[src/rtl/register_file_cfg.sv]
// register_file_cfg
// Configuration register file that sits between the system controller and the
// UART/prescaler config consumers. It has one write port and one read port,
// and both are serviced in the same cycle. Each register has its own reset
// value. The file also provides a read-only mask, range checking with error
// pulses, and change-notification pulses for the exported registers.
//
// Optional feature macro: PARITY_CHECK_EN. When it is defined, each register
// carries an even-parity bit, each read checks it, and a mismatch is reported
// on o_rd_parity_err.
//
// Ports
//   i_clk            system clock, rising edge
//   i_reset          asynchronous reset, active low
//   i_wr_en          write request
//   i_wr_addr        write address
//   i_wr_data        write data
//   i_rd_en          read request
//   i_rd_addr        read address
//   o_rd_data        read data, registered; holds its value between reads
//   o_rd_valid       one-cycle pulse, o_rd_data is valid
//   o_rd_err         pulses with o_rd_valid when the read address is out of
//                    range (or on a parity mismatch)
//   o_wr_err         one-cycle pulse, the write was rejected
//   o_cfg_regs       live contents of registers 0..NUM_CFG_OUTS-1, flattened
//   o_cfg_changed    bit i pulses when an accepted write changed register i
//   o_rd_parity_err  (PARITY_CHECK_EN only) pulses with o_rd_valid on a
//                    parity mismatch
module register_file_cfg #(
    parameter int DATA_WIDTH   = 8,
    parameter int DEPTH        = 16,
    parameter int ADDR_WIDTH   = (DEPTH > 1) ? $clog2(DEPTH) : 1,
    parameter int NUM_CFG_OUTS = 4,
    parameter logic [DEPTH*DATA_WIDTH-1:0] RESET_VALUES =
        ((DEPTH*DATA_WIDTH)'(1) << (2*DATA_WIDTH)) |
        ((DEPTH*DATA_WIDTH)'(8) << (3*DATA_WIDTH)),
    parameter logic [DEPTH-1:0] RO_MASK = '0
) (
    input  logic                               i_clk,
    input  logic                               i_reset,
    input  logic                               i_wr_en,
    input  logic [ADDR_WIDTH-1:0]              i_wr_addr,
    input  logic [DATA_WIDTH-1:0]              i_wr_data,
    input  logic                               i_rd_en,
    input  logic [ADDR_WIDTH-1:0]              i_rd_addr,
    output logic [DATA_WIDTH-1:0]              o_rd_data,
    output logic                               o_rd_valid,
    output logic                               o_rd_err,
    output logic                               o_wr_err,
    output logic [NUM_CFG_OUTS*DATA_WIDTH-1:0] o_cfg_regs,
    output logic [NUM_CFG_OUTS-1:0]            o_cfg_changed
`ifdef PARITY_CHECK_EN
    ,
    output logic                               o_rd_parity_err
`endif
);

    localparam int ASPACE = 2 ** ADDR_WIDTH;
    // The mask is widened to the full address space so that an out-of-range
    // address can index it safely. The upper bits are never used to accept
    // a write.
    localparam logic [ASPACE-1:0] RO_EXT = ASPACE'(RO_MASK);

    logic [DATA_WIDTH-1:0] r_mem [DEPTH];
    logic                  w_wr_in_range;
    logic                  w_rd_in_range;
    logic                  w_wr_ok;
    logic                  w_bypass;
    logic [DATA_WIDTH-1:0] w_rd_stored;

    generate
        if (DEPTH == ASPACE) begin : g_full_space
            assign w_wr_in_range = 1'b1;
            assign w_rd_in_range = 1'b1;
        end else begin : g_partial_space
            localparam logic [ADDR_WIDTH-1:0] LAST = ADDR_WIDTH'(DEPTH - 1);
            assign w_wr_in_range = (i_wr_addr <= LAST);
            assign w_rd_in_range = (i_rd_addr <= LAST);
        end
    endgenerate

    assign w_wr_ok  = i_wr_en && w_wr_in_range && !RO_EXT[i_wr_addr];
    // When the read and the accepted write target the same address, the read
    // returns the new data.
    assign w_bypass = w_wr_ok && (i_wr_addr == i_rd_addr);

`ifdef PARITY_CHECK_EN
    logic [DEPTH-1:0] r_par;
    logic             w_rd_par;
    logic             w_par_err;
`endif

    // The read mux is a decode loop, so an out-of-range address returns zero
    // and never indexes past the array.
    always_comb begin
        w_rd_stored = '0;
`ifdef PARITY_CHECK_EN
        w_rd_par = 1'b0;
`endif
        for (int i = 0; i < DEPTH; i++) begin
            if (i_rd_addr == ADDR_WIDTH'(i)) begin
                w_rd_stored = r_mem[i];
`ifdef PARITY_CHECK_EN
                w_rd_par = r_par[i];
`endif
            end
        end
    end

`ifdef PARITY_CHECK_EN
    assign w_par_err = w_rd_in_range && !w_bypass && ((^w_rd_stored) != w_rd_par);
`endif

    always_ff @(posedge i_clk or negedge i_reset) begin
        if (!i_reset) begin
            for (int i = 0; i < DEPTH; i++) begin
                r_mem[i] <= RESET_VALUES[i*DATA_WIDTH +: DATA_WIDTH];
`ifdef PARITY_CHECK_EN
                r_par[i] <= ^RESET_VALUES[i*DATA_WIDTH +: DATA_WIDTH];
`endif
            end
            o_rd_data     <= '0;
            o_rd_valid    <= 1'b0;
            o_rd_err      <= 1'b0;
            o_wr_err      <= 1'b0;
            o_cfg_changed <= '0;
`ifdef PARITY_CHECK_EN
            o_rd_parity_err <= 1'b0;
`endif
        end else begin
            for (int i = 0; i < DEPTH; i++) begin
                if (w_wr_ok && (i_wr_addr == ADDR_WIDTH'(i))) begin
                    r_mem[i] <= i_wr_data;
`ifdef PARITY_CHECK_EN
                    r_par[i] <= ^i_wr_data;
`endif
                end
            end
            for (int i = 0; i < NUM_CFG_OUTS; i++) begin
                o_cfg_changed[i] <= w_wr_ok && (i_wr_addr == ADDR_WIDTH'(i)) &&
                                    (i_wr_data != r_mem[i]);
            end
            o_wr_err   <= i_wr_en && !w_wr_ok;
            o_rd_valid <= i_rd_en;
            if (i_rd_en) begin
                o_rd_data <= !w_rd_in_range ? '0 :
                             (w_bypass ? i_wr_data : w_rd_stored);
`ifdef PARITY_CHECK_EN
                o_rd_err        <= !w_rd_in_range || w_par_err;
                o_rd_parity_err <= w_par_err;
`else
                o_rd_err <= !w_rd_in_range;
`endif
            end else begin
                o_rd_err <= 1'b0;
`ifdef PARITY_CHECK_EN
                o_rd_parity_err <= 1'b0;
`endif
            end
        end
    end

    generate
        for (genvar g = 0; g < NUM_CFG_OUTS; g++) begin : g_cfg_out
            assign o_cfg_regs[g*DATA_WIDTH +: DATA_WIDTH] = r_mem[g];
        end
    endgenerate

endmodule

[config.mk]
export PLATFORM = ihp-sg13g2
export DESIGN_NAME = register_file_cfg
export DESIGN_NICKNAME = d
export VERILOG_FILES = /design/src/rtl/register_file_cfg.sv
export SDC_FILE = /design/constraint.sdc
export NUM_CORES = 1
export LEC_CHECK = 0
export ABC_AREA = 0
export BUFFER_PORTS_ARGS = -buffer_cell sg13g2_buf_4
export CAP_MARGIN = 20
export CORE_MARGIN = 30
export CORE_UTILIZATION = 45
export CTS_BUF_LIST = sg13g2_buf_8 sg13g2_buf_16
export CTS_CLUSTER_DIAMETER = 150
export DETAILED_ROUTE_END_ITERATION = 8
export SETUP_SLACK_MARGIN = 0.3
export SLEW_MARGIN = 10
export SYNTH_ARGS = -nofsm -noshare
export SYNTH_HDL_FRONTEND = slang
export SYNTH_SLANG_ARGS = --single-unit
[constraint.sdc]
create_clock -name i_clk -period 2.4 [get_ports i_clk]
set_input_delay 0 -clock i_clk [delete_from_list [all_inputs] [get_ports i_clk]]
set_output_delay 0 -clock i_clk [all_outputs]
set_load 0.02 [all_outputs]
# Yosys cells after proc, flatten, opt, wreduce, memory -nomap -nowiden
# Memory sizes are Yosys's and may differ from the RTL's.
# Index checks and enable logic that the tools add are counted.
[word_totals]
register_bits = 142
mem_bits_ro = 16
input_bits = 20
output_inout_bits = 47
elab_cells = 102
n_memories = 1
[op_classes]
magnitude_cmp = 1
n_eq_ne = 35
muxes = 18
reduce_logical = 27
[memory_table]
columns = ["name", "depth", "word_bits", "read_ports", "rd_ports_with_merged_regs", "write_ports", "line", "source"]
rows = [
  ["(name not given)", 16, 1, 1, 0, 0, "82", "assign w_wr_ok = i_wr_en && w_wr_in_range && !RO_EXT[i_wr_addr];"],
]
[ops]
columns = ["operator", "n"]
rows = [
  ["two-way mux 8 bit", 17],
  ["== test 4 bit, second input constant", 16],
  ["== test 4 x 3 -> 1 bit, second input constant", 8],
  ["!= test 8 bit", 4],
  ["logical AND 1 bit", 23],
  ["== test 4 x 2 -> 1 bit, second input constant", 4],
  ["== test 4 x 1 -> 1 bit, second input constant", 2],
  ["logical NOT 4 bit", 2],
  ["< comparator 4 x 5 -> 1 bit, second input constant", 1],
  ["== test 4 bit", 1],
  ["logical NOT 1 bit", 2],
  ["two-way mux 1 bit", 1],
]

# Longest topological paths before layout
# Gate-level depths: netlist (run 1).
[logic_depth]
ltp_word = 18
mapped_depth = 8

# Least setup slack after synthesis (run 1)
# OpenSTA, ideal clock, no wires.
[synth_path]
path_type = "input-to-reg"
from = "input i_rd_addr[2]"
to = "register o_rd_data[0]"
setup_ns = 0.138
t_arrival_ns = 0.663
required_time_ns = 2.262
slack_ns = 1.599
path_stages = 7
path_buffers = 2
cell_sequence = "buf_8 > buf_8 > mux2_1 > and3_1 > a221oi_1 > and4_1 > a221oi_1"
[synth_via]
elab_chain_cells = 18
word_cells_on_any_way = 35
classes_between = "eq/ne (16); mux (17); reduce/logical (2)"
[synth_lines]
columns = ["item", "line", "source"]
rows = [
  ["start, declared", "45", "input logic [ADDR_WIDTH-1:0] i_rd_addr,"],
  ["logical NOT 4 bit", "101", "if (i_rd_addr == ADDR_WIDTH'(i)) begin"],
  ["two-way mux 8 bit (16 in a row)", "101", ""],
  ["two-way mux 8 bit *", "147", "(w_bypass ? i_wr_data : w_rd_stored);"],
  ["end signal, assigned", "146", "o_rd_data <= !w_rd_in_range ? '0 :"],
  ["end, declared", "46", "output logic [DATA_WIDTH-1:0] o_rd_data,"],
]
# Mark *: on every way between the ends. The rest lies on a longest branch, timed or not.
# A chain may end at the register's enable or synchronous reset.

# Final worst setup path (run 1)
[layout_path]
from = "input i_wr_addr[0]"
to = "register r_mem[88] (netlist bit)"
[layout_via]
elab_chain_cells = 5
word_cells_on_any_way = 6
classes_between = "eq/ne (1); mux (1); reduce/logical (3); memory (1)"
[layout_lines]
columns = ["item", "line", "source"]
rows = [
  ["start, declared", "42", "input logic [ADDR_WIDTH-1:0] i_wr_addr,"],
  ["memory (16 x 1 bit)", "-", ""],
  ["two-way mux 1 bit (not written as such)", "82", ""],
  ["logical NOT 1 bit", "82", ""],
  ["logical AND 1 bit", "82", ""],
  ["logical AND 1 bit *", "132", "if (w_wr_ok && (i_wr_addr == ADDR_WIDTH'(i))) begin"],
  ["end signal, assigned by index", "117", "r_mem[i] <= RESET_VALUES[i*DATA_WIDTH +: DATA_WIDTH];"],
  ["end signal, assigned by index", "133", "r_mem[i] <= i_wr_data;"],
  ["end, declared", "64", "logic [DATA_WIDTH-1:0] r_mem [DEPTH];"],
]
# Mark *: on every way between the ends. The rest lies on a longest branch, timed or not. The select of a mux whose other input is x is not followed.

==> results.sh, run 1 <==
export IMPL_finalSetupTns_ns=0
export IMPL_ant_nets=0
export IMPL_path_buf_inv=3
export IMPL_die_w_um=233.9
export IMPL_fin_total_pwr_mw=8.010
export IMPL_ctsResizeCount=0
export IMPL_min_from="i_wr_en"
export IMPL_cp_arrival_ns=1.54
export IMPL_layout_drive_gt1_share_pct=15.35
export IMPL_hold_end="o_rd_data[5]"
export IMPL_clkTransAtPathRegs_ns=0.03
export IMPL_startpoint_type="input pin"
export IMPL_synth_comb_area_leader="multiplexers"
export IMPL_critPathKind="input pin to flip-flop"
export IMPL_detailed_place_area_um2=14180
export IMPL_n_antenna_cell=0
export IMPL_r2r_slack_ns=1.32
export IMPL_drt_iter0_drc=295
export IMPL_critPathRequiredTime_ns=2.64
export IMPL_p_sw_share_pct=19.91
export IMPL_slew_headroom_pct=67.79
export IMPL_gp_congestion=0.5363
export IMPL_fillers=1539
export IMPL_yosys_mux_area_fraction_pct=20.31
export IMPL_synth_top_area_share_pct=50.77
export IMPL_intPower_mw=6.414
export IMPL_hold_path_class="input pin to flip-flop"
export IMPL_via_per_inst=6.877
export IMPL_grt_pass1_vias=5938
export IMPL_clock_path_buffers=3
export IMPL_peakVddDrop_mv=11.03
export IMPL_synth_area_um2=13610
export IMPL_power_density_nw_per_um2=502.3
export IMPL_io_pins=67
export IMPL_taps=0
export IMPL_yosysSeqAreaShare_pct=50.77
export IMPL_leakagePower_nw=974.7
export IMPL_dieArea_um2=54700
export IMPL_grt_overflow_total=0
export IMPL_fin_util_pct=54.10
export IMPL_slowest_stage="nor2_1"
export IMPL_yosysWarnings=1
export IMPL_antenna_found_initial=0
export IMPL_synth_top_cells_by_count="mux2_1 (146), dfrbpq_1 (141), buf_1 (51)"
export IMPL_setup_violations=0
export IMPL_p_switching_mw=1.595
export IMPL_yosys_top_cells_area="dfrbpq_1 (51%), mux2_1 (19%), xor2_1 (3.5%), buf_1 (2.7%), buf_8 (1.9%)"
export IMPL_worst_pin_slew_ns=0.8076
export IMPL_synth_seq_cells=141
export IMPL_status="finished with violations"
export IMPL_nets=817
export IMPL_finalHoldViolations=0
export IMPL_htree_levels=5
export IMPL_grt_use_total_pct=7.551
export IMPL_clk_latency_ns=0.37
export IMPL_r2r_start="o_cfg_regs[25]"
export IMPL_avgRoutedWirePerCell_um=38.55
export IMPL_max_freq_ghz=0.7667
export IMPL_violations="max-fanout violations"
export IMPL_vias=5557
export IMPL_slew_violations=0
export IMPL_finalInstanceArea_um2=15950
export IMPL_cts_buffers=49
export IMPL_area_growth_pct=17.20
export IMPL_drv_fanout=1
export IMPL_period_share_pct=54.35
export IMPL_first_pass_iters=4
export IMPL_root_buffer="buf_8"
export IMPL_drc_errors=0
export IMPL_drv_cap=0
export IMPL_initial_utilization_pct=46.16
export IMPL_rsz0062_at_grt="no"
export IMPL_p_clk_share_pct=35.5
export IMPL_hpwl_um=23310
export IMPL_min_period_ns=1.304
export IMPL_grt_pass1_wl_um=45860
export IMPL_crit_family="simple AND/OR/NAND/NOR gates"
export IMPL_synth_ff_type="dfrbpq_1"
export IMPL_core_rowCount=45
export IMPL_r2r_end="o_rd_data[1]"
export IMPL_endpoint_kind="flip-flop"
export IMPL_coreArea_um2=29470
export IMPL_synthCells=677
export IMPL_synth_xor_area_share_pct=3.841
export IMPL_yosysTopAreaCell="dfrbpq_1"
export IMPL_crit_path_max_incr_delay_ns=0.61
export IMPL_crit_chain="dlygate4sd3_1 -> buf_4 -> nand2b_1 -> nor2_1 -> buf_1 -> nand2_1 -> o21ai_1"
export IMPL_totalWireLength_um=31150
export IMPL_share_seq_of_total_power_pct=51.3
export IMPL_grt_start_max_net_pins=17
export IMPL_synth_cell_types=35
export IMPL_r2r_cells=5
export IMPL_hold_depth=5
export IMPL_fp_dieH_um=233.9
export IMPL_synth_compound_area_share_pct=5.770
export IMPL_yosysMostFrequentCell="mux2_1"
export IMPL_port_buffer_count=64
export IMPL_comb_power_share_pct=13.1
export IMPL_cts_tree="done"
export IMPL_whs_ns=0.02423
export IMPL_finalClockSkew_ns=0.007040
export IMPL_synth_avg_cell_area_um2=20.10
export IMPL_clock_sinks=141
export IMPL_yosys_area_share_simple_pct=11.19
export IMPL_worstPathMaxFanout=8
==> layout make-up <==
type	instances	area, µm²	share of cell area (%)
sequential	141	6907	43.32
tie	2	14.52	0.09102
clock inverter	13	70.76	0.4437
multi-input combinational	422	5594	35.08
timing repair buffer	161	1745	10.95
clock buffer	49	1504	9.432
inverter	20	110.7	0.6940
==> registers in the layout, indices dropped and copies added, names as in the netlist <==
register / flops
o_rd_valid: 1
o_rd_data: 8
r_mem: 96
o_cfg_changed: 4
o_cfg_regs: 32
==> cell families (layout without fill, tap and decap cells) <==
logic type | Yosys count | after routing
compound gates | 74 | 74
simple gates | 163 | 163
buf+inv | 113 | 243
flops | 141 | 141
xor+xnor | 36 | 36
mux | 149 | 149
other cells | 1 | 2
==> repair_timing <==
action | in CTS | in global routing
hold endpoints to repair | 33 | 0
hold buffers | 12 | 0
setup buffers | 0 | 0
endpoints found under the setup margin | 0 | 0
==> through the flow <==
stage                     std cells  setup WS, ns
after global routing            808         1.055
final                           808         1.096
after detailed placement        734         1.011
after global placement          734         1.010
after floorplan                 678         1.599
after CTS                       808         1.139
==> layout by cell type (no fill, tap or decap), types with 18 or more instances in the layout <==
master / n
mux2_1: 146
dfrbpq_1: 141
buf_1: 83
buf_4: 64
xor2_1: 33
buf_8: 33
inv_1: 32
nor2_1: 25
nand3_1: 24
o21ai_1: 22
nand2_1: 21
a21oi_1: 18
==> routing by layer <==
metal	GRT usage [%]	share of wire [%]	vias up	wire [µm]
Metal5	0	0.13	-	39
Metal3	13.31	49	139	15380
Metal2	17.12	47	2711	14710
Metal4	0.1513	3.3	4	1025
Metal1	-	-	2703	-
==> worst max-delay path by stage <==
stage | cells after the start | startpoint | endpoint
after CTS | 7 | i_wr_addr[0] | r_mem[88]
after floorplan | 7 | i_rd_addr[2] | o_rd_data[0]
final | 7 | i_wr_addr[0] | r_mem[88]
after global routing | 7 | i_wr_addr[0] | r_mem[88]
after detailed placement | 8 | i_rd_addr[2] | o_rd_data[1]
after global placement | 8 | i_rd_addr[2] | o_rd_data[1]
==> worst reg2reg max path, stage delays in order (launching register included) <==
cell      delay [ns]
dfrbpq_1        0.22
mux2_1          0.15
nand3b_1        0.05
nand4_1         0.19
nor4_1          0.20
a221oi_1        0.12
==> power groups by stage <==
stage / Combinational (mW) / Clock, mW / Sequential [mW]
2_1_floorplan: 0.719 / 0 / 4.02
3_3_place_gp: 1.03 / 0 / 4.13
3_5_place_dp: 1.04 / 0 / 4.13
4_1_cts: 1.06 / 2.85 / 4.11
5_1_grt: 1.13 / 2.98 / 4.15
6_report: 1.05 / 2.85 / 4.11
(Power assumes the default switching activity.)
==> inputs of run 2 (changes only) <==
clock period = 1.3 ns   (was 2.4 ns; I/O delays follow)
==> run 2 against run 1 <==
Critical path depth shrank 2. Largest cell class unchanged. Power up 86%. The flow still finishes with violations (max-fanout violations). First-iteration DRC count fell by 4.4%. Sequential cell count is the same. Via count grew 2.3%. Hold slack gained 0.0083 ns. Worst setup slack lost 0.84 ns. Clock power rose by 84%. Count of clock-buffer cells in the layout unchanged. Highest routed layer unchanged. Cell count grew 5.4%.
==> results.sh, run 2 (synthesis results as in run 1) <==
export IMPL_antenna_found_initial=0
export IMPL_cts_buffers=49
export IMPL_largest_register="r_mem"
export IMPL_crit_chain="mux2_1 -> nand3_1 -> nand4_1 -> nor4_2 -> a221oi_1"
export IMPL_root_buffer="buf_8"
export IMPL_max_freq_ghz=0.9607
export IMPL_crit_path_max_incr_delay_ns=0.25
export IMPL_drv_fanout=1
export IMPL_taps=0
export IMPL_r2r_end="o_rd_data[1]"
export IMPL_htree_levels=5
export IMPL_nets=861
export IMPL_slowest_stage="nand4_1"
export IMPL_grt_overflow_total=0
export IMPL_drv_cap=0
export IMPL_r2r_start="o_cfg_regs[17]"
export IMPL_worst_pin_slew_ns=0.4377
export IMPL_totalWireLength_um=31640
export IMPL_endpoint_kind="flip-flop"
export IMPL_die_w_um=233.9
export IMPL_dieArea_um2=54700
export IMPL_layout_setup_ws_ns=0.2591
export IMPL_clock_sinks=141
export IMPL_violations="max-fanout violations"
export IMPL_fin_total_pwr_mw=14.88
export IMPL_finalClockSkew_ns=0.008206
export IMPL_fp_dieH_um=233.9
export IMPL_avgRoutedWirePerCell_um=37.14
export IMPL_slew_headroom_pct=82.55
export IMPL_mostFrequentLayoutCells="mux2_1 (146), dfrbpq_1 (133), buf_1 (104)"
export IMPL_gp_congestion=0.5507
export IMPL_finalHoldViolations=0
export IMPL_cts_tree="done"
export IMPL_critPathKind="flip-flop to flip-flop"
export IMPL_grt_start_max_net_pins=17
export IMPL_startpoint_type="flip-flop"
export IMPL_largest_register_ffs=96
export IMPL_core_rowCount=45
export IMPL_rsz0062_at_grt="yes"
export IMPL_share_seq_of_total_power_pct=51.1
export IMPL_cp_arrival_ns=1.28
export IMPL_grt_use_total_pct=7.704
export IMPL_leakagePower_nw=953.2
export IMPL_grt_pass1_wl_um=46660
export IMPL_io_pins=67
export IMPL_critPathRequiredTime_ns=1.53
export IMPL_power_density_nw_per_um2=903.2
export IMPL_status="finished with violations"
export IMPL_period_share_pct=80.07
export IMPL_dp_slack_ns=-0.04604
export IMPL_via_per_inst=6.673
export IMPL_coreArea_um2=29470
export IMPL_area_growth_pct=21.08
export IMPL_clkTransAtPathRegs_ns=0.03
export IMPL_first_pass_iters=4
export IMPL_p_clk_share_pct=35.3
export IMPL_p_switching_mw=2.968
export IMPL_r2r_slack_ns=0.26
export IMPL_worstPathMaxFanout=4
export IMPL_setup_violations=0
export IMPL_drt_iter0_drc=282
export IMPL_peakVddDrop_mv=9.988
export IMPL_grt_pass1_vias=5944
export IMPL_slew_violations=0
export IMPL_initial_utilization_pct=46.16
export IMPL_p_sw_share_pct=19.95
export IMPL_comb_power_share_pct=13.7
export IMPL_layout_drive_gt1_share_pct=18.43
export IMPL_final_common_cell="mux2_1"
export IMPL_intPower_mw=11.91
export IMPL_n_antenna_cell=0
export IMPL_r2r_cells=5
export IMPL_clk_latency_ns=0.37
export IMPL_drc_errors=0
export IMPL_ant_nets=0
export IMPL_port_buffer_count=64
export IMPL_clock_path_buffers=3
export IMPL_hold_path_class="input pin to async pin"
export IMPL_min_period_ns=1.041
export IMPL_vias=5685
export IMPL_hpwl_um=24100
==> run 2: changes by cell type in the layout (fill, tap and decap cells not counted), moves of 2 or more <==
cell           before  now
buf_2               2   15
nor4_2              0    2
dfrbpq_1          141  133
buf_1              83  104
dlygate4sd3_1      12   14
dfrbpq_2            0    8
nor4_1             13   11
buf_8              33   40
==> run 2: worst max-delay path by stage <==
stage,depth (start not counted),startpoint,slack [ns],endpoint
floorplan,7,i_rd_addr[2],0.50,o_rd_data[0]
global placement,8,i_rd_addr[2],0.11,o_rd_data[1]
detailed placement,9,i_rd_addr[0],-0.05,o_rd_data[1]
CTS,5,o_cfg_regs[9],0.30,o_rd_data[1]
global route,5,o_cfg_regs[21],0.21,o_rd_data[5]
finish,5,o_cfg_regs[17],0.26,o_rd_data[1]
==> run 2: worst max-delay path, delay by kind of cell, from the launching register on <==
| family | cells | cell delay (ns) |
|---|---|---|
| AO/OA/AOI/OAI | 1 | 0.09 |
| flip-flops | 1 | 0.19 |
| multiplexers | 1 | 0.13 |
| AND/OR/NAND/NOR | 3 | 0.48 |
==> run 2: final cells by class <==
type / count / area (µm²)
timing repair buffer: 205 / 2228
inverter: 20 / 112.5
clock inverter: 13 / 70.76
tie: 2 / 14.52
clock buffer: 49 / 1504
fill: 1499 / 13000
sequential: 141 / 6922
multi-input combinational: 422 / 5623
==> run 2: what timing repair did <==
| action | 4_1_cts | 5_1_grt |
|---|---|---|
| endpoints found under the hold margin | 40 | 0 |
| endpoints found under the setup margin | 2 | 9 |
| pin swaps | 4 | 8 |
| resized for setup | 1 | 11 |
| setup buffers | 0 | 12 |
| hold buffers | 14 | 0 |
==> run 2: routing by layer <==
metal / share of wire (%) / up-vias / track usage, % / wire length [µm]
Metal1: - / 2793 / - / -
Metal2: 48 / 2753 / 17.55 / 15120
Metal3: 49 / 135 / 13.46 / 15440
Metal4: 3.1 / 4 / 0.2071 / 993
Metal5: 0.31 / - / 0 / 97
==> run 2: through the flow <==
stage	std cells	hold slack (ns)	TNS (ns)	cell area, µm²	utilization (%)
after floorplan	678	0.03223	0	13610	-
after global placement	763	0.1235	0	14530	49.30
after detailed placement	764	0.1254	-0.05088	14540	49.33
after CTS	840	0.01963	0	16350	55.48
after global routing	852	0.02536	0	16470	55.89
final	852	0.03249	0	16470	55.89
==> run 2: power by group through the flow <==
stage	sequential, mW	combinational (mW)	clock [mW]
2_1_floorplan	7.41	1.33	0
6_report	7.60	2.04	5.25
3_3_place_gp	7.61	1.93	0
5_1_grt	7.67	2.20	5.48
4_1_cts	7.59	2.00	5.26
3_5_place_dp	7.63	1.96	0
